--- src/rtl/adc_pkg.sv ---
// adc_pkg: framing constants and FSM states for the ADC128S022 emulator.
package adc_pkg;
  localparam int ADC_FRAME_BITS = 16;
  localparam int ADC_LEAD_ZEROS = 4;
  localparam int ADC_ADDR_FIRST = 2;
  localparam int ADC_ADDR_LAST  = 4;
  localparam int ADC_DATA_W     = 12;
  localparam int ADC_NCH        = 8;
  typedef enum logic [1:0] {WAIT_IDLE, IDLE, SHIFT, DONE} adc_state_e;
endpackage

--- src/rtl/adc128s022_emulator_sync_edge.sv ---
// sync_edge: multi-flop synchronizer with rise/fall pulses on the synchronized level.
module sync_edge #(
  parameter int STAGES = 2
) (
  input  logic clk,
  input  logic rst_n,
  input  logic i_d,
  output logic o_level,
  output logic o_rise,
  output logic o_fall
);
  logic [STAGES-1:0] r_sync;
  logic              r_prev;
  always_ff @(posedge clk or negedge rst_n)
    if (!rst_n) begin
      r_sync <= '0;
      r_prev <= 1'b0;
    end else begin
      r_sync <= {r_sync[STAGES-2:0], i_d};
      r_prev <= r_sync[STAGES-1];
    end
  assign o_level = r_sync[STAGES-1];
  assign o_rise  = o_level & ~r_prev;
  assign o_fall  = ~o_level & r_prev;
endmodule

--- src/rtl/adc128s022_emulator.sv ---
// adc128s022_emulator: converter side of the ADC128S022 serial link, serving an 8 x 12-bit channel bank.
module adc128s022_emulator
  import adc_pkg::*;
#(
  parameter int          SYNC_STAGES = 2,
  parameter int unsigned RESET_ADDR  = 0
) (
  input  logic                  clk_50M,
  input  logic                  rst_n,
  input  logic                  adc_sck,
  input  logic                  adc_cs_n,
  input  logic                  din,
  output logic                  dout,
  input  logic                  ch_wr_en,
  input  logic [2:0]            ch_wr_addr,
  input  logic [ADC_DATA_W-1:0] ch_wr_data,
  output logic                  frame_done,
  output logic                  frame_err,
  output logic [2:0]            last_addr
);
  logic                      w_sck_rise, w_sck_fall, w_sck_lvl;
  logic                      w_cs_rise, w_cs_fall, w_cs_lvl;
  logic                      w_din;
  logic [ADC_FRAME_BITS-1:0] w_fw;
  adc_state_e                r_state;
  logic [ADC_DATA_W-1:0]     r_bank [ADC_NCH];
  logic [2:0]                r_next_addr, r_addr_sr;
  logic [ADC_FRAME_BITS-1:0] r_sr;
  logic [4:0]                r_bit_cnt;

  sync_edge #(.STAGES(SYNC_STAGES)) u_sck (.clk(clk_50M), .rst_n(rst_n), .i_d(adc_sck),
    .o_level(w_sck_lvl), .o_rise(w_sck_rise), .o_fall(w_sck_fall));
  sync_edge #(.STAGES(SYNC_STAGES)) u_cs (.clk(clk_50M), .rst_n(rst_n), .i_d(adc_cs_n),
    .o_level(w_cs_lvl), .o_rise(w_cs_rise), .o_fall(w_cs_fall));
  sync_edge #(.STAGES(SYNC_STAGES)) u_din (.clk(clk_50M), .rst_n(rst_n), .i_d(din),
    .o_level(w_din), .o_rise(), .o_fall());

  // Bank read sees the pre-write value, so a write in the load cycle lands in the next frame.
  assign w_fw = {{ADC_LEAD_ZEROS{1'b0}}, r_bank[r_next_addr]};

  always_ff @(posedge clk_50M or negedge rst_n)
    if (!rst_n) begin
      r_state     <= WAIT_IDLE;
      r_bank      <= '{default: '0};
      r_next_addr <= 3'(RESET_ADDR);
      last_addr   <= 3'(RESET_ADDR);
      r_addr_sr   <= '0;
      r_sr        <= '0;
      r_bit_cnt   <= '0;
      dout        <= 1'b0;
      frame_done  <= 1'b0;
      frame_err   <= 1'b0;
    end else begin
      frame_done <= 1'b0;
      frame_err  <= 1'b0;
      if (ch_wr_en) r_bank[ch_wr_addr] <= ch_wr_data;
      case (r_state)
        WAIT_IDLE: begin
          dout <= 1'b0;
          if (w_cs_lvl) r_state <= IDLE;
        end
        IDLE:
          if (w_cs_fall) begin
            r_sr      <= w_fw;
            dout      <= w_fw[ADC_FRAME_BITS-1];
            r_bit_cnt <= '0;
            r_state   <= SHIFT;
          end else dout <= 1'b0;
        SHIFT:
          if (w_cs_rise) begin
            frame_err <= 1'b1;
            dout      <= 1'b0;
            r_state   <= IDLE;
          end else if (w_sck_rise) begin
            if (r_bit_cnt >= 5'(ADC_ADDR_FIRST) && r_bit_cnt <= 5'(ADC_ADDR_LAST))
              r_addr_sr <= {r_addr_sr[1:0], w_din};
            r_bit_cnt <= r_bit_cnt + 5'd1;
            if (r_bit_cnt == 5'(ADC_FRAME_BITS - 1)) begin
              r_next_addr <= r_addr_sr;
              last_addr   <= r_addr_sr;
              frame_done  <= 1'b1;
              dout        <= 1'b0;
              r_state     <= DONE;
            end
          end else if (w_sck_fall) begin
            r_sr <= {r_sr[ADC_FRAME_BITS-2:0], 1'b0};
            dout <= r_sr[ADC_FRAME_BITS-2];
          end
        DONE: begin
          dout <= 1'b0;
          if (w_cs_rise) r_state <= IDLE;
        end
        default: r_state <= WAIT_IDLE;
      endcase
    end
endmodule
--- config.mk ---
export PLATFORM = ihp-sg13g2
export DESIGN_NAME = adc128s022_emulator
export DESIGN_NICKNAME = d
export VERILOG_FILES = /design/src/rtl/adc_pkg.sv /design/src/rtl/adc128s022_emulator_sync_edge.sv /design/src/rtl/adc128s022_emulator.sv
export SDC_FILE = /design/constraint.sdc
export NUM_CORES = 1
export LEC_CHECK = 0
export BUFFER_PORTS_ARGS = -buffer_cell sg13g2_buf_4
export CORE_UTILIZATION = 59
export CTS_CLUSTER_SIZE = 7
export DETAILED_ROUTE_END_ITERATION = 8
export PLACE_DENSITY_LB_ADDON = 0.12
export SYNTH_ARGS = -nofsm -noshare
export SYNTH_HDL_FRONTEND = slang
export SYNTH_SLANG_ARGS = --single-unit
export TNS_END_PERCENT = 5
--- constraint.sdc ---
create_clock -name clk_50M -period 1.3 [get_ports clk_50M]
set_input_delay 0.065 -clock clk_50M [delete_from_list [all_inputs] [get_ports clk_50M]]
set_output_delay 0.065 -clock clk_50M [all_outputs]
set_load 0.03 [all_outputs]
--- ihp-sg13g2_excerpts/config.mk ---
# Some lines of ihp-sg13g2/config.mk
# A value set with ?= is a default, which the design's own settings replace.
export DONT_USE_CELLS += \
sg13g2_lgcp_1 \
sg13g2_sighold \
sg13g2_slgcp_1 \
sg13g2_dfrbp_2
export CORE_MARGIN ?= 17.5
export PLACE_DENSITY ?= 0.65
export MIN_ROUTING_LAYER    ?= Metal2
export MAX_ROUTING_LAYER    ?= Metal5
--- ihp-sg13g2_excerpts/tech.lef ---
# Some lines of ihp-sg13g2/lef/sg13g2_tech.lef
LAYER Metal2
  TYPE ROUTING ;
  DIRECTION VERTICAL ;
  PITCH 0.48 ;
  WIDTH 0.20 ;
END Metal2
LAYER Metal3
  TYPE ROUTING ;
  DIRECTION HORIZONTAL ;
  PITCH 0.42 ;
  WIDTH 0.20 ;
END Metal3
LAYER Metal4
  TYPE ROUTING ;
  DIRECTION VERTICAL ;
  PITCH 0.48 ;
  WIDTH 0.20 ;
END Metal4
LAYER Metal5
  TYPE ROUTING ;
  DIRECTION HORIZONTAL ;
  PITCH 0.42 ;
  WIDTH 0.20 ;
END Metal5
# Some lines of ihp-sg13g2/lef/sg13g2_stdcell.lef
SITE CoreSite
  CLASS CORE ;
  SIZE 0.48 BY 3.78 ;
END CoreSite
--- ihp-sg13g2_excerpts/setRC.tcl ---
# Some lines of ihp-sg13g2/setRC.tcl
# kohm/um and pF/um, for estimates until the routed wires are extracted.
set_layer_rc -layer Metal2 -resistance 2.53519E-03 -capacitance 1.69121E-04
set_layer_rc -layer Metal3 -resistance 1.54329E-03 -capacitance 1.82832E-04
set_layer_rc -layer Metal4 -resistance 6.31424E-04 -capacitance 1.66454E-04
set_layer_rc -layer Metal5 -resistance 6.84051E-04 -capacitance 8.57431E-05
set_wire_rc -signal -resistance 2.07259E-03 -capacitance 1.73072E-04
set_wire_rc -clock -resistance 2.48603E-03 -capacitance 1.44812E-04
--- ihp-sg13g2_excerpts/cells.lib ---
/* An excerpt, not the whole library; the values are those that the flow read. Cells: for some kinds
   of gate, the type with the most total area after synthesis of run 1. Some cells of the worst
   setup path after layout of run 1 are included. Some of that path's arcs have their delay table,
   with only the index points near the path's slews and loads. Of an arc's conditions, only those
   that set its delay on the path are kept. The other tables are samples, cut to their first index
   points. Everything else is left out. */
/* ihp-sg13g2/lib/sg13g2_stdcell_typ_1p20V_25C.lib */
library (sg13g2_stdcell_typ_1p20V_25C) {
  delay_model : table_lookup;
  capacitive_load_unit (1,pf);
  leakage_power_unit : "1pW";
  time_unit : "1ns";
  voltage_unit : "1V";
  nom_temperature : 25;
  nom_voltage : 1.2;
  operating_conditions (sg13g2_stdcell_typ_1p20V_25C) {
    process : 1;
    temperature : 25;
    voltage : 1.2;
  }
  power_lut_template (POWER_7x7ds1) {
    variable_1 : input_transition_time;
    variable_2 : total_output_net_capacitance;
  }
  lu_table_template (TIMING_DELAY_7x7ds1) {
    variable_1 : input_net_transition;
    variable_2 : total_output_net_capacitance;
  }
  power_lut_template (passive_POWER_7x1ds1) {
    variable_1 : input_transition_time;
  }
  cell (sg13g2_buf_2) {
    area : 9.072;
    cell_leakage_power : 181.545;
    pin (X) {
      direction : "output";
      function : "A";
      max_capacitance : 0.6;
    }
    pin (A) {
      direction : "input";
      capacitance : 0.00261926;
    }
  }
  cell (sg13g2_dfrbpq_1) {
    area : 48.9888;
    cell_leakage_power : 510.516;
    pin (Q) {
      direction : "output";
      function : "IQ";
      max_capacitance : 0.3;
    }
    pin (CLK) {
      direction : "input";
      capacitance : 0.00276968;
      internal_power () {
        rise_power (passive_POWER_7x1ds1) {
          index_1 ("0.0186, 0.0966");
          values ( \
            "0.0110468, 0.0106605" \
          );
        }
      }
    }
    pin (D) {
      direction : "input";
      capacitance : 0.00141962;
    }
    pin (RESET_B) {
      direction : "input";
      capacitance : 0.00508666;
    }
    ff (IQ,IQN) {
      clear : "RESET_B'";
      clocked_on : "CLK";
      next_state : "D";
    }
  }
  cell (sg13g2_dlygate4sd3_1) {
    area : 16.3296;
    pin (X) {
      direction : "output";
      function : "A";
      max_capacitance : 0.3;
      timing () {
        related_pin : "A";
        timing_sense : positive_unate;
        timing_type : combinational;
        cell_rise (TIMING_DELAY_7x7ds1) {
          index_1 ("0.0186, 0.0966");
          index_2 ("0.001, 0.0234, 0.039");
          values ( \
            "0.345051, 0.422955, 0.467798", \
            "0.385669, 0.463611, 0.508373" \
          );
        }
        cell_fall (TIMING_DELAY_7x7ds1) {
          index_1 ("0.0186, 0.0966");
          index_2 ("0.001, 0.0234, 0.039");
          values ( \
            "0.35893, 0.437052, 0.476526", \
            "0.402075, 0.480173, 0.51913" \
          );
        }
      }
    }
    pin (A) {
      direction : "input";
      capacitance : 0.00150175;
    }
  }
  cell (sg13g2_mux2_1) {
    area : 18.144;
    cell_leakage_power : 246.339;
    pin (X) {
      direction : "output";
      function : "(!S*A0)+(S*A1)";
      max_capacitance : 0.3;
      timing () {
        related_pin : "S";
        timing_sense : negative_unate;
        timing_type : combinational;
        when : "(A0 * !A1)";
        cell_fall (TIMING_DELAY_7x7ds1) {
          index_1 ("0.0966, 0.174");
          index_2 ("0.001, 0.0234");
          values ( \
            "0.171992, 0.237997", \
            "0.193266, 0.259153" \
          );
        }
      }
      internal_power () {
        related_pin : "S";
        rise_power (POWER_7x7ds1) {
          index_1 ("0.0186, 0.0966, 0.174");
          index_2 ("0.001, 0.0234, 0.039");
          values ( \
            "0.00907677, 0.00945737, 0.00948487", \
            "0.00898543, 0.00934673, 0.00940513", \
            "0.00895423, 0.00924473, 0.00930633" \
          );
        }
      }
    }
    pin (A0) {
      direction : "input";
      capacitance : 0.00278055;
    }
    pin (A1) {
      direction : "input";
      capacitance : 0.00288461;
    }
    pin (S) {
      direction : "input";
      capacitance : 0.00505031;
    }
  }
  cell (sg13g2_nand2_1) {
    area : 7.2576;
    pin (Y) {
      direction : "output";
      function : "!(A*B)";
      max_capacitance : 0.3;
      timing () {
        related_pin : "A";
        timing_sense : negative_unate;
        timing_type : combinational;
        cell_fall (TIMING_DELAY_7x7ds1) {
          index_1 ("0.0186, 0.0966");
          index_2 ("0.001, 0.0234");
          values ( \
            "0.0301493, 0.124142", \
            "0.0529312, 0.165599" \
          );
        }
      }
    }
    pin (A) {
      direction : "input";
      capacitance : 0.00288593;
    }
    pin (B) {
      direction : "input";
      capacitance : 0.00297812;
    }
  }
  cell (sg13g2_nand2b_1) {
    area : 9.072;
    cell_leakage_power : 128.618;
    pin (Y) {
      direction : "output";
      function : "!(!A_N*B)";
      max_capacitance : 0.3;
    }
    pin (A_N) {
      direction : "input";
      capacitance : 0.00224218;
    }
    pin (B) {
      direction : "input";
      capacitance : 0.00302537;
    }
  }
  cell (sg13g2_nor2_1) {
    area : 7.2576;
    pin (Y) {
      direction : "output";
      function : "!(A+B)";
      max_capacitance : 0.3;
      timing () {
        related_pin : "B";
        timing_sense : negative_unate;
        timing_type : combinational;
        cell_rise (TIMING_DELAY_7x7ds1) {
          index_1 ("0.0186, 0.0966");
          index_2 ("0.001, 0.0234, 0.039");
          values ( \
            "0.0354437, 0.167884, 0.257977", \
            "0.0583183, 0.203188, 0.293381" \
          );
        }
      }
    }
    pin (A) {
      direction : "input";
      capacitance : 0.00304068;
    }
    pin (B) {
      direction : "input";
      capacitance : 0.00291906;
    }
  }
}
# Word level (Yosys, flattened, before mapping)
# Index checks and enable logic that the tools add are counted.
totals:
  regBits: 135
  elab_cells: 97
  output_inout_bits: 6
classes:
  addsub: 1
  n_lt_le_gt_ge: 5
  n_reduce_logical: 11
  eq_ne: 15
  n_bitwise: 11
  n_mux: 33
ops:
  columns: ["cell", "count"]
  rows:
  - ["$bwmux 96", 1]
  - ["$mux 15", 4]
  - ["$bmux 12 s3", 1]
  - ["$demux 12 s3", 1]
  - ["$mux 12", 3]
  - ["$pmux 15 s2", 1]
  - ["$mux 5", 3]
  - ["$mux 2", 6]
  - ["$reduce_and 4->1", 3]
  - ["$mux 1", 10]
  - ["$ne 2x1->1 const B", 5]
  - ["$pmux 5 s2", 1]
  - ["$reduce_and 5->1", 2]
  - ["$ge 4x4->1 const B", 2]
  - ["$not 3->4", 2]
  - ["$pmux 2 s4", 1]
  - ["$add 5x1->5 const B", 1]
  - ["$eq 5x4->1 const B", 1]
  - ["$ge 5x2->1 const B", 1]
  - ["$le 5x3->1 const B", 1]
  - ["$not 1->1", 5]
  - ["$and 1x1->1", 4]
  - ["$eq 2x2->1 const B", 2]
  - ["$lt 4x1->1 const B", 1]
  - ["other kinds (12)", 14]

# Logic depth before layout (Yosys ltp)
# Gate-level depths: netlist of run 1.
logic_depth:
  word_depth: 6
  ltp_mapped: 6
  depth_no_buf: 4

# Cells and area by module
# A second synthesis of run 1 with hierarchy kept.
unflattened:
  hier_cells: 510
  area_unflattened_um2: 11499.7
modules_own_cells:
  columns: ["mod", "n_inst", "area_each_um2", "cells_per_inst"]
  rows:
  - ["adc128s022_emulator", 1, 11004.3, 495]
  - ["sync_edge", 3, 165.1, 5]

# Worst setup path before layout of run 1
# OpenSTA, ideal clock, no wires.
synth_timing:
  path_kind: "reg2reg"
  startpoint: "register r_next_addr[2]"
  endpoint: "register r_sr[10]"
  path_stages_with_launch: 7
  setup_ns: 0.123
  required_ns: 1.177
  arrival_time_ns: 1.051
  slack_ns: 0.126
  path_cell_list: "dfrbpq_1 buf_8 buf_16 mux4_1 mux2_1 mux2_1 mux2_2"
synth_between:
  elab_chain_cells: 6
synth_rtl:
  columns: ["item", "line", "source"]
  rows:
  - ["start: declaration", "adc128s022_emulator.sv:27", "logic [2:0] r_next_addr, r_addr_sr;"]
  - ["start signal: assignment", "adc128s022_emulator.sv:45", "r_next_addr <= 3'(RESET_ADDR);"]
  - ["start signal: assignment", "adc128s022_emulator.sv:79", "r_next_addr <= r_addr_sr;"]
  - ["$not 3->4 (not written as such)", "adc128s022_emulator.sv:39", "assign w_fw = {{ADC_LEAD_ZEROS{1'b0}}, r_bank[r_next_addr]};"]
  - ["$bmux 12 s3", "adc128s022_emulator.sv:39", null]
  - ["$mux 12 (not written as such) (2 in series)", "adc128s022_emulator.sv:39", null]
  - ["$mux 15", "adc128s022_emulator.sv:63", "if (w_cs_fall) begin"]
  - ["$pmux 15 s2", "adc128s022_emulator.sv:57", "case (r_state)"]
  - ["end signal: assignment", "adc128s022_emulator.sv:64", "r_sr <= w_fw;"]
  - ["end signal: assignment", "adc128s022_emulator.sv:86", "r_sr <= {r_sr[ADC_FRAME_BITS-2:0], 1'b0};"]
  - ["end: declaration", "adc128s022_emulator.sv:28", "logic [ADC_FRAME_BITS-1:0] r_sr;"]
# Every way passes these cells. The select of a mux whose other input is x is not followed.
# A chain may end at the register's enable or synchronous reset.

# Final worst setup path of run 1
layout_timing:
  startpoint: "input port ch_wr_addr[2]"
  endpoint: "register r_bank[20] (netlist bit)"
layout_between:
  elab_chain_cells: 6
  elab_cells_between_ends: 7
  cone_classes: "order compare (2); mux (3); bitwise (1); reduce/logical (1)"
layout_rtl:
  columns: ["item", "line", "source"]
  rows:
  - ["start: declaration", "adc128s022_emulator.sv:15", "input logic [2:0] ch_wr_addr,"]
  - ["$not 3->4 (not written as such) *", "adc128s022_emulator.sv:56", "if (ch_wr_en) r_bank[ch_wr_addr] <= ch_wr_data;"]
  - ["$ge 4x4->1 (not written as such) or $lt 4x1->1 (tied branches)", "adc128s022_emulator.sv:56", null]
  - ["$logic_and 1x1->1 (not written as such)", "adc128s022_emulator.sv:56", null]
  - ["$mux 12 (not written as such)", "adc128s022_emulator.sv:56", null]
  - ["$demux 12 s3 *", "adc128s022_emulator.sv:56", null]
  - ["$bwmux 96 *", "adc128s022_emulator.sv:56", null]
  - ["end signal: indexed assignment", "adc128s022_emulator.sv:56", null]
  - ["end: declaration", "adc128s022_emulator.sv:26", "logic [ADC_DATA_W-1:0] r_bank [ADC_NCH];"]
# Mark *: on every way between the ends. The rest lies on a longest branch, timed or not.

# Cells and area after synthesis of run 1, for the excerpt's cell types
synth_cell_usage:
  columns: ["cell", "count", "total_area_um2"]
  rows:
  - ["dfrbpq_1", 135, 6613.5]
  - ["mux2_1", 136, 2467.6]
  - ["buf_2", 14, 127.0]
  - ["nand2b_1", 11, 99.8]
  - ["nor2_1", 10, 72.6]
  - ["nand2_1", 4, 29.0]
  - ["types not in the excerpt (28)", 96, 1749.0]
  - ["all cells", 406, 11158.5]

# Worst setup path after layout of run 1, arc by arc
# Loads are pin plus wire capacitance. Wire resistance can move a delay away from a plain table lookup.
layout_launch:
  path_kind: "in2reg"
  port_arrival_ns: 0.0650
layout_arcs:
  columns: ["cell", "arc", "edges", "wire_delay_in_ns", "input_slew_ns", "fanout", "load_cap_pF", "cell_delay_ns"]
  rows:
  - ["dlygate4sd3_1", "A->X", "rise->rise", 0.0000, 0.0000, 1, 0.0045, 0.3477]
  - ["buf_4", "A->X", "rise->rise", 0.0000, 0.0399, 4, 0.0187, 0.0967]
  - ["nand2_1", "A->Y", "rise->fall", 0.0002, 0.0357, 2, 0.0051, 0.0531]
  - ["dlygate4sd3_1", "A->X", "fall->fall", 0.0000, 0.0426, 1, 0.0050, 0.3860]
  - ["nor2_1", "B->Y", "fall->rise", 0.0000, 0.0423, 3, 0.0214, 0.1663]
  - ["buf_2", "A->X", "rise->rise", 0.0004, 0.1930, 7, 0.0669, 0.2226]
  - ["mux2_1", "S->X", "rise->fall", 0.0013, 0.1433, 1, 0.0042, 0.1943]
layout_path_end:
  arrival_time_ns: 1.5338
  required_ns: 1.6120
  slack_ns: 0.0782

==> out/metrics.csv, run 1 <==
metric,value,unit
register bit total from synthesis,135,
main combinational cell family by area after synthesis,multiplexers,
# setup viols final,0,
maximum root-to-sink buffer count,3,
Tot GR Track Use,0.0866,
area fraction in compound gates after synthesis,0.00780,
cell type contributing the most total cell area after synthesis,sg13g2_dfrbpq_1,
average size of a mapped cell,27.5,µm²
global-route wire length before repair,28.4,mm
die extent in x,173,µm
cell types with the largest area share after synthesis,"sg13g2_dfrbpq_1 59%, sg13g2_mux2_1 22%, sg13g2_mux4_1 8.2%",
half-perimeter wire length of the detailed placement result,12.6,mm
multi-input combinational cell area,4140,µm²
total negative setup slack,0,ns
max-fanout violation count,1,
area taken by flip-flops and latches,6620,µm²
final critical delay including setup and external delays,1.22,ns
proportion of synthesized chip area in sequential cells,0.593,
count of final hold-check violations,0,
global placer's final weighted congestion,0.486,
net count of the mapped netlist,427,
simple-gate share of the synthesized area,0.0494,
share of cell area taken by muxes after synthesis,0.312,
number of levels the H-tree was split into,5,
Core ar.,18600,µm²
drt pass-1 iters,4,
top flip-flop cell by instance count after synthesis,sg13g2_dfrbpq_1,
Critical Path End Type,flip-flop,
Iteration-0 DRC Markers,133,
worst min-delay path category,in -> reg,
count of unique library cells instantiated by Yosys,34,
CTS tree,done,
Max transition margin,0.868,
Final Instance Count excl. Fillers,523,
Clock Root Buffer,sg13g2_buf_4,
startpoint-to-endpoint class of the critical path,in -> reg,
pin slew with the least headroom to its limit,0.332,ns
detail-routed net length per standard cell,34.2,µm
RSZ-0062 raised after global routing,false,
clock transition time at the flip-flop clock pins of the worst setup and hold paths,0.04,ns
total leakage power,470,nW
max-slew violation count,0,
# Max-Cap Violations,0,
insertion delay to the later sink of the worst-skew pair,0.43,ns
highest attainable clock frequency,0.818,GHz
inserted tap cell count,0,
number of nets with antenna violations after routing,0,
xor and xnor area share after synthesis,0.00130,
Post-synth top cells,"136 x sg13g2_mux2_1, 135 x sg13g2_dfrbpq_1, 24 x sg13g2_mux4_1",
final total power,0.0113,W
arrival time reported for the critical path endpoint,1.53,ns
total length of routed wires,17.9,mm
wire length on Metal3,8.15,mm
Cells after DPL,449,
die span in y,173,µm
library cell with the highest instance count after synthesis,sg13g2_mux2_1,
worst clock skew,0.00937,ns
Area Growth Syn to Fin,15.0,%
cell area after synthesis,11200,µm²
clk sinks,135,
area share of the largest cell type after synthesis,0.593,
Initial Util,0.599,
TritonCTS buffer count,49,
fraction of final layout cells sized beyond drive strength 1,0.205,
number of antenna violations at the first check in global routing,0,
Avg Vias per Cell,6.80,
diode count,0,
status,"finished, violations left",
"Remaining Overflow, GRT",0,
routed length on Metal4,307,µm
number of global-route vias before repair,3977,
WP data required,1.61,ns
IO Pins,27,
biggest fanout along the worst timing path,7,
layout net count,539,
worst vdd ir,9.06,mV
Port Buffers,26,
cell count after synthesis,406,
final-layout fill cell count,762,
final critical-path share of the clock period,0.940,
maximum number of pins on one net before global-route repair,17,
CP Launch Type,input port,
row count,36,
via count,3557,
total die area,29800,µm²
wire length on Metal2,9.43,mm
cell area power density,882,nW/µm²
violations in the final reports,max-fanout violations,
Synthesis Warnings,1,
drt drc,0,
number of setup buffers added after CTS,0,
[report_power, final]
part / switching [W] / internal [W]
sequential: 0.000362 / 0.00674
combinational: 0.000383 / 0.000825
clock: 0.00117 / 0.00184
[layer usage]
metal | part of all wire | up-vias | track usage
Metal1 | - | 1834 | -
Metal2 | 0.53 | 1681 | 0.210
Metal3 | 0.46 | 42 | 0.143
Metal4 | 0.017 | 0 | 0
Metal5 | 0 | - | 0
[cell type report]
class / instances / share of cell area
clock buffer: 49 / 0.0667
clock inverter: 7 / 0.00297
inverter: 4 / 0.00170
multi-input combinational: 232 / 0.322
sequential: 135 / 0.515
timing repair buffer: 96 / 0.0909
[stage by stage]
step / hold slack (ns) / utilization / setup WS, ns / cell area, µm²
final: 0.0410 / 0.689 / 0.0782 / 12800
after global routing: 0.0436 / 0.689 / 0.0157 / 12800
after global placement: 0.157 / 0.625 / 0.105 / 11600
after detailed placement: 0.157 / 0.625 / 0.0787 / 11600
after floorplan: 0.0972 / - / 0.126 / 11200
after CTS: 0.0139 / 0.689 / 0.0370 / 12800
[path summary, 6_finish.rpt]
path,startpoint,cells past startpoint,slack (ns),to
min in group asynchronous,rst_n,3,0.36,r_bank[83]
worst min-delay path,ch_wr_en,4,0.04,r_bank[12]
worst max-delay path,ch_wr_addr[2],7,0.08,r_bank[20]
worst min register to register,u_cs.r_sync[0],0,0.19,u_cs.r_sync[1]
max in group asynchronous,rst_n,4,0.58,r_bank[54]
worst max register to register,r_state[1],4,0.10,r_addr_sr[1]
[critical path: stages]
cell and delay (ns):
sg13g2_dlygate4sd3_1 0.35, sg13g2_buf_4 0.10, sg13g2_nand2_1 0.05, sg13g2_dlygate4sd3_1 0.39, sg13g2_nor2_1 0.17, sg13g2_buf_2 0.22
sg13g2_mux2_1 0.19
[registers in the layout, summed over array words and instances (netlist names)]
signal	count
dout	1
frame_done	1
frame_err	1
r_addr_sr	3
r_bank	96
r_bit_cnt	5
r_next_addr	3
r_sr	15
r_state	2
u_cs.r_prev	1
u_cs.r_sync	2
u_din.r_sync	2
u_sck.r_prev	1
u_sck.r_sync	2
[logic make-up (layout without fill, tap and decap cells)]
logic type,after synthesis,after routing
compound gates,9,9
flops,135,135
simple gates,57,57
xor+xnor,1,1
buf+inv,39,156
mux,165,165
[placed cells by master (no fill, tap or decap)]
cell,Yosys,final
sg13g2_a21o_1,1,1
sg13g2_a21oi_1,1,1
sg13g2_a22oi_1,1,1
sg13g2_and2_1,5,5
sg13g2_and3_2,1,1
sg13g2_and4_1,1,1
sg13g2_buf_1,14,33
sg13g2_buf_2,14,12
sg13g2_buf_4,3,61
sg13g2_buf_8,3,21
sg13g2_dfrbpq_1,135,134
sg13g2_dfrbpq_2,0,1
sg13g2_dlygate4sd3_1,0,18
sg13g2_inv_1,4,11
sg13g2_mux2_1,136,136
sg13g2_mux2_2,5,5
sg13g2_mux4_1,24,24
sg13g2_nand2_1,4,4
sg13g2_nand2b_1,11,11
sg13g2_nand2b_2,1,1
sg13g2_nand3_1,6,6
sg13g2_nand3b_1,2,2
sg13g2_nand4_1,1,1
sg13g2_nor2_1,10,10
sg13g2_nor2_2,2,2
sg13g2_nor2b_1,3,3
sg13g2_nor2b_2,1,1
sg13g2_nor3_1,3,3
sg13g2_nor3_2,1,1
sg13g2_nor4_1,1,1
sg13g2_nor4_2,1,1
sg13g2_o21ai_1,6,6
sg13g2_or2_1,1,1
sg13g2_or3_1,2,2
sg13g2_xnor2_1,1,1
[timing repair]
item                       in CTS  in global routing
setup endpoints to repair       0                  1
hold endpoints to repair      111                  0
hold buffers                   18                  0
resized for setup               0                  1
(Power assumes the default switching activity.)
==> run 2: changes to the inputs <==
--- a/config.mk
+++ b/config.mk
@@ -5,7 +5,7 @@
 export SDC_FILE = /design/constraint.sdc
 export NUM_CORES = 1
 export LEC_CHECK = 0
-export BUFFER_PORTS_ARGS = -buffer_cell sg13g2_buf_4
+export BUFFER_PORTS_ARGS = -buffer_cell sg13g2_buf_2
 export CORE_UTILIZATION = 59
 export CTS_CLUSTER_SIZE = 7
 export DETAILED_ROUTE_END_ITERATION = 8
==> run 2 against run 1 <==
Effect of this change:
- the flow still finishes with violations (max-fanout violations)
- critical path depth unchanged
- sequential share of layout area increased by 0.21 points
- critical endpoint is now r_bank[72]
- clock power about the same
==> out/metrics.csv, run 2 (synthesis gave the netlist of run 1 again) <==
metric,value,unit,change
status,"finished, violations left",,unchanged
violations in the final reports,max-fanout violations,,unchanged
worst clock skew,0.00614,ns,was 0.00937 ns
maximum number of pins on one net before global-route repair,17,,unchanged
source of the worst register-to-register timing path,u_cs.r_sync[1],,was r_state[1]
multi-input combinational cell area,4140,µm²,unchanged
termination of the worst setup path,r_bank[72],,was r_bank[20]
final-layout fill cell count,766,,was 762
number of nets with antenna violations after routing,0,,unchanged
drt drc,0,,unchanged
via count,3599,,was 3557
insertion delay to the later sink of the worst-skew pair,0.43,ns,about the same
CP Launch Type,input port,,unchanged
first element of the critical path,ch_wr_addr[1],,was ch_wr_addr[2]
global-route wire length before repair,28.1,mm,was 28.4 mm
worst vdd ir,17.4,mV,was 9.06 mV
most frequent cells in the layout,"136 x sg13g2_mux2_1, 135 x sg13g2_dfrbpq_1, 39 x sg13g2_buf_2",,"was 136 x sg13g2_mux2_1, 134 x sg13g2_dfrbpq_1, 61 x sg13g2_buf_4"
final total power,0.0113,W,about the same
Cells after DPL,453,,was 449
maximum root-to-sink buffer count,3,,unchanged
row count,36,,unchanged
pin slew with the least headroom to its limit,0.370,ns,was 0.332 ns
"most common cell after layout, fill and taps aside",sg13g2_mux2_1,,unchanged
total length of routed wires,17.9,mm,about the same
number of global-route vias before repair,4037,,was 3977
half-perimeter wire length of the detailed placement result,12.4,mm,was 12.6 mm
cell area power density,883,nW/µm²,was 882 nW/µm²
startpoint-to-endpoint class of the critical path,in -> reg,,unchanged
drt pass-1 iters,4,,unchanged
Tot GR Track Use,0.0858,,was 0.0866
Avg Vias per Cell,6.78,,was 6.80
number of flip-flops under the largest register name,96,,unchanged
count of final hold-check violations,0,,unchanged
Critical Path End Type,flip-flop,,unchanged
# setup viols final,0,,unchanged
Resize count post-CTS,0,,unchanged
detail-routed net length per standard cell,33.7,µm,was 34.2 µm
worst setup slack before clock tree synthesis,0.135,ns,was 0.0787 ns
total die area,29800,µm²,unchanged
Initial Util,0.599,,unchanged
CTS tree,done,,unchanged
final critical-path share of the clock period,0.983,,was 0.940
layout net count,547,,was 539
Port Buffers,26,,unchanged
Area Growth Syn to Fin,14.5,%,was 15.0%
largest registers in the final layout,"r_bank: 96 flops, r_sr: 15 flops, r_bit_cnt: 5 flops",,unchanged
# Max-Cap Violations,0,,unchanged
number of levels the H-tree was split into,5,,unchanged
Clock Root Buffer,sg13g2_buf_4,,unchanged
worst min-delay path category,in -> async,,was in -> reg
"Remaining Overflow, GRT",0,,unchanged
TritonCTS buffer count,49,,unchanged
Core ar.,18600,µm²,unchanged
max-fanout violation count,1,,unchanged
number of antenna violations at the first check in global routing,0,,unchanged
area taken by flip-flops and latches,6610,µm²,was 6620 µm²
total negative setup slack,0,ns,unchanged
die span in y,173,µm,unchanged
Largest Register,r_bank,,unchanged
WP data required,1.62,ns,was 1.61 ns
endpoint of the most critical register-to-register path,r_sr[7],,was r_addr_sr[1]
fraction of final layout cells sized beyond drive strength 1,0.202,,was 0.205
R2R cell count,5,,was 4
die extent in x,173,µm,unchanged
IO Pins,27,,unchanged
highest attainable clock frequency,0.782,GHz,was 0.818 GHz
setup ws final,0.0220,ns,was 0.0782 ns
clk sinks,135,,unchanged
Max transition margin,0.852,,was 0.868
inserted tap cell count,0,,unchanged
biggest fanout along the worst timing path,4,,was 7
Iteration-0 DRC Markers,121,,was 133
total leakage power,471,nW,was 470 nW
reg-to-reg setup timing slack,0.10,ns,about the same
final critical delay including setup and external delays,1.28,ns,was 1.22 ns
max-slew violation count,0,,unchanged
global placer's final weighted congestion,0.483,,was 0.486
Final Instance Count excl. Fillers,531,,was 523
arrival time reported for the critical path endpoint,1.59,ns,was 1.53 ns
clock transition time at the flip-flop clock pins of the worst setup and hold paths,0.04,ns,about the same
diode count,0,,unchanged
RSZ-0062 raised after global routing,false,,unchanged
-- run 2: cell types whose count changed in the layout (fill, tap and decap cells not counted), sizes merged --
cell / change
buf: +5
dlygate4sd3: +3
-- run 2: worst min-delay path by stage --
stage                           to  slack (ns)  cells after the start
floorplan           u_cs.r_sync[0]         0.1                      0
detailed placement  u_cs.r_sync[0]        0.16                      1
global placement    u_cs.r_sync[0]        0.16                      1
global route        u_cs.r_sync[1]       0.004                      2
finish              u_cs.r_sync[1]        0.02                      2
CTS                 u_cs.r_sync[1]        0.01                      2
-- run 2: final cells by class --
cell class / instances / area share
clock buffer: 49 / 0.0670
clock inverter: 7 / 0.00298
inverter: 4 / 0.00170
multi-input combinational: 232 / 0.324
sequential: 135 / 0.518
timing repair buffer: 104 / 0.0870
-- run 2: per-layer routing --
| metal | part of all wire | GRT usage | vias up | routed length (µm) |
|---|---|---|---|---|
| Metal3 | 0.47 | 0.147 | 35 | 8480 |
| Metal2 | 0.52 | 0.201 | 1713 | 9230 |
| Metal5 | 0 | 0 | - | 0 |
| Metal4 | 0.010 | 0.00107 | 0 | 181 |
| Metal1 | - | - | 1851 | - |
-- run 2: timing repair --
item	4_1_cts	5_1_grt
endpoints found under the setup margin	0	1
setup buffers	0	1
endpoints found under the hold margin	99	0
hold buffers	21	0
-- run 2: per-stage QoR --
| step | util | hold slack [ns] | area [µm²] |
|---|---|---|---|
| after floorplan | - | 0.0972 | 11200 |
| after global placement | 0.619 | 0.156 | 11500 |
| after detailed placement | 0.619 | 0.156 | 11500 |
| after CTS | 0.686 | 0.0105 | 12800 |
| after global routing | 0.686 | 0.00404 | 12800 |
| final | 0.686 | 0.0159 | 12800 |
-- run 2: critical path, stage by stage --
cell,delay (ns)
sg13g2_dlygate4sd3_1,0.37
sg13g2_buf_2,0.09
sg13g2_nor2_1,0.07
sg13g2_dlygate4sd3_1,0.38
sg13g2_nand3_1,0.11
sg13g2_mux2_1,0.14
sg13g2_dlygate4sd3_1,0.37
-- run 2: power by group --
| group | total [W] | internal, W | switching [W] |
|---|---|---|---|
| Clock | 0.00298 | 0.00184 | 0.00114 |
| Sequential | 0.00709 | 0.00674 | 0.000352 |
| Combinational | 0.00122 | 0.000830 | 0.000390 |
| Total | 0.0113 | 0.00941 | 0.00188 |
==> run 3: changes to the inputs <==
--- a/config.mk
+++ b/config.mk
@@ -6,6 +6,7 @@
 export NUM_CORES = 1
 export LEC_CHECK = 0
 export BUFFER_PORTS_ARGS = -buffer_cell sg13g2_buf_2
+export CORE_ASPECT_RATIO = 1.2
 export CORE_UTILIZATION = 59
 export CTS_CLUSTER_SIZE = 7
 export DETAILED_ROUTE_END_ITERATION = 8
==> run 3 against run 2 <==
Effect of this change:
- die area is 0.13% higher
- global-route usage hardly changed
- critical path type is now reg -> reg
- the run still ends with max-fanout violations unresolved
- first-iteration DRC count is 45% higher
- sequential share of layout area is 2.3 points lower
- clock skew is 0.00064 ns higher
==> out/metrics.csv, run 3 (synthesis gave the netlist of run 1 again) <==
metric,value,unit,change
status,"finished, violations left",,unchanged
violations in the final reports,max-fanout violations,,unchanged
"most common cell after layout, fill and taps aside",sg13g2_mux2_1,,unchanged
clock transition time at the flip-flop clock pins of the worst setup and hold paths,0.03,ns,was 0.04 ns
"Remaining Overflow, GRT",0,,unchanged
final critical delay including setup and external delays,1.25,ns,was 1.28 ns
maximum root-to-sink buffer count,3,,unchanged
most frequent cells in the layout,"136 x sg13g2_mux2_1, 135 x sg13g2_dfrbpq_1, 39 x sg13g2_buf_8",,"was 136 x sg13g2_mux2_1, 135 x sg13g2_dfrbpq_1, 39 x sg13g2_buf_2"
switch share,0.166,,about the same
Initial Util,0.604,,was 0.599
number of setup buffers added after CTS,0,,unchanged
Max transition margin,0.875,,was 0.852
number of global-route vias before repair,3923,,was 4037
Critical Path End Type,flip-flop,,unchanged
arrival time reported for the critical path endpoint,1.50,ns,was 1.59 ns
layout net count,540,,was 547
via count,3527,,was 3599
Metal4 GRT Util,0.000928,,was 0.00107
number of antenna violations at the first check in global routing,0,,unchanged
insertion delay to the later sink of the worst-skew pair,0.37,ns,was 0.43 ns
Clock Root Buffer,sg13g2_buf_8,,was sg13g2_buf_4
Worst Hold Depth,2,,
worst vdd ir,13.5,mV,was 17.4 mV
count of final hold-check violations,0,,unchanged
worst min-delay path category,in -> reg,,was in -> async
Tot GR Track Use,0.0861,,was 0.0858
drt pass-1 iters,4,,unchanged
startpoint-to-endpoint class of the critical path,reg -> reg,,was in -> reg
die span in y,186,µm,was 173 µm
die extent in x,161,µm,was 173 µm
largest registers in the final layout,"r_bank: 96 flops, r_sr: 15 flops, r_bit_cnt: 5 flops",,unchanged
drt drc,0,,unchanged
max-fanout violation count,1,,unchanged
total length of routed wires,18.3,mm,was 17.9 mm
clock network fraction of design power,0.383,,was 0.264
maximum number of pins on one net before global-route repair,17,,unchanged
row count,39,,was 36
Area Growth Syn to Fin,19.8,%,was 14.5%
Iteration-0 DRC Markers,176,,was 121
total die area,29800,µm²,about the same
number of flip-flops under the largest register name,96,,unchanged
final critical-path share of the clock period,0.963,,was 0.983
first element of the critical path,r_next_addr[2],,was ch_wr_addr[1]
biggest fanout along the worst timing path,6,,was 4
cell area power density,1010,nW/µm²,was 883 nW/µm²
fraction of final layout cells sized beyond drive strength 1,0.198,,was 0.202
# setup viols final,0,,unchanged
combinational group share of total power,0.089,,was 0.108
detail-routed net length per standard cell,35.0,µm,was 33.7 µm
internal power,0.0112,W,was 0.00941 W
Core ar.,18500,µm²,was 18600 µm²
number of levels the H-tree was split into,5,,unchanged
number of nets with antenna violations after routing,0,,unchanged
diode count,0,,unchanged
sequential fraction of design power,0.528,,was 0.628
source of the worst register-to-register timing path,r_next_addr[2],,was u_cs.r_sync[1]
total negative setup slack,0,ns,unchanged
reg-to-reg setup timing slack,0.05,ns,was 0.10 ns
GRT busiest layer,Metal2,,unchanged
CP Launch Type,flip-flop,,was input port
Final Hold Slack,0.171,ns,was 0.0159 ns
Avg Vias per Cell,6.73,,was 6.78
worst clock skew,0.00678,ns,was 0.00614 ns
Metal3 Track Usage GR,0.124,,was 0.147
Port Buffers,26,,unchanged
max-slew violation count,0,,unchanged
# Max-Cap Violations,0,,unchanged
global routing usage on Metal2,0.234,,was 0.201
Worst Hold Endpoint,u_sck.r_sync[0],,
pin slew with the least headroom to its limit,0.314,ns,was 0.370 ns
CTS tree,done,,unchanged
TritonCTS buffer count,49,,unchanged
global-route wire length before repair,28.4,mm,was 28.1 mm
startpoint of the lowest-slack hold path,adc_sck,,
total leakage power,446,nW,was 471 nW
R2R cell count,5,,unchanged
Largest Register,r_bank,,unchanged
global placer's final weighted congestion,0.448,,was 0.483
inserted tap cell count,0,,unchanged
highest attainable clock frequency,0.799,GHz,was 0.782 GHz
IO Pins,27,,unchanged
half-perimeter wire length of the detailed placement result,12.4,mm,about the same
RSZ-0062 raised after global routing,false,,unchanged
WP data required,1.55,ns,was 1.62 ns
clk sinks,135,,unchanged
final-layout fill cell count,704,,was 766
Sw Pwr,0.00223,W,was 0.00188 W
endpoint of the most critical register-to-register path,r_sr[1],,was r_sr[7]
## run 3: cell types whose count changed in the layout (fill, tap and decap cells not counted), sizes merged
cell	previous run	this run
dlygate4sd3	21	16
buf	132	130
## run 3: worst max-delay path by stage
stage,end,depth (start not counted)
2_1_floorplan,r_sr[10],6
3_3_place_gp,r_sr[1],5
3_5_place_dp,r_sr[1],5
4_1_cts,r_sr[1],5
5_1_grt,r_bit_cnt[1],5
6_report,r_sr[1],5
## run 3: power groups by stage
stage	logic (W)	clock network, W	registers (W)
CTS	0.00120	0.00518	0.00711
floorplan	0.000977	0	0.00699
global route	0.00130	0.00539	0.00717
finish	0.00120	0.00515	0.00711
global placement	0.00113	0	0.00712
detailed placement	0.00117	0	0.00714
## run 3: repair_timing
action                     4_1_cts  5_1_grt
hold endpoints to repair       101        0
gates resized for setup          0        0
hold buffers                    16        0
setup endpoints to repair        0        0
## run 3: per-layer routing
metal,vias up,share of wire,routed length (µm)
Metal2,1663,0.59,10700
Metal3,32,0.41,7430
Metal5,-,0,0
Metal4,0,0.0091,167
Metal1,1832,-,-
## run 3: cell type report
class                   count  area [µm²]  share of cell area
multi-input cells         232        4140               0.309
repair buffers             97        1060              0.0790
flip-flops and latches    135        6610               0.495
clock inverters             7        38.1             0.00285
clock buffers              49        1500               0.113
inverters                   4        21.8             0.00163
## run 3: stage by stage
stage          std cells  power, W  utilization  cell area [µm²]  setup slack (ns)
3_5_place_dp         452   0.00831        0.626            11600            0.0485
5_1_grt              524    0.0139        0.724            13400            0.0149
4_1_cts              524    0.0135        0.724            13400            0.0489
2_1_floorplan        406   0.00796            -            11200             0.126
3_3_place_gp         452   0.00826        0.626            11600            0.0809
6_report             524    0.0135        0.724            13400            0.0477
## run 3: critical path, cell delays in order (launching register included)
cell             delay, ns
sg13g2_dfrbpq_1       0.31
sg13g2_buf_1          0.21
sg13g2_mux4_1         0.27
sg13g2_mux2_1         0.13
sg13g2_mux2_1         0.12
sg13g2_mux2_1         0.11
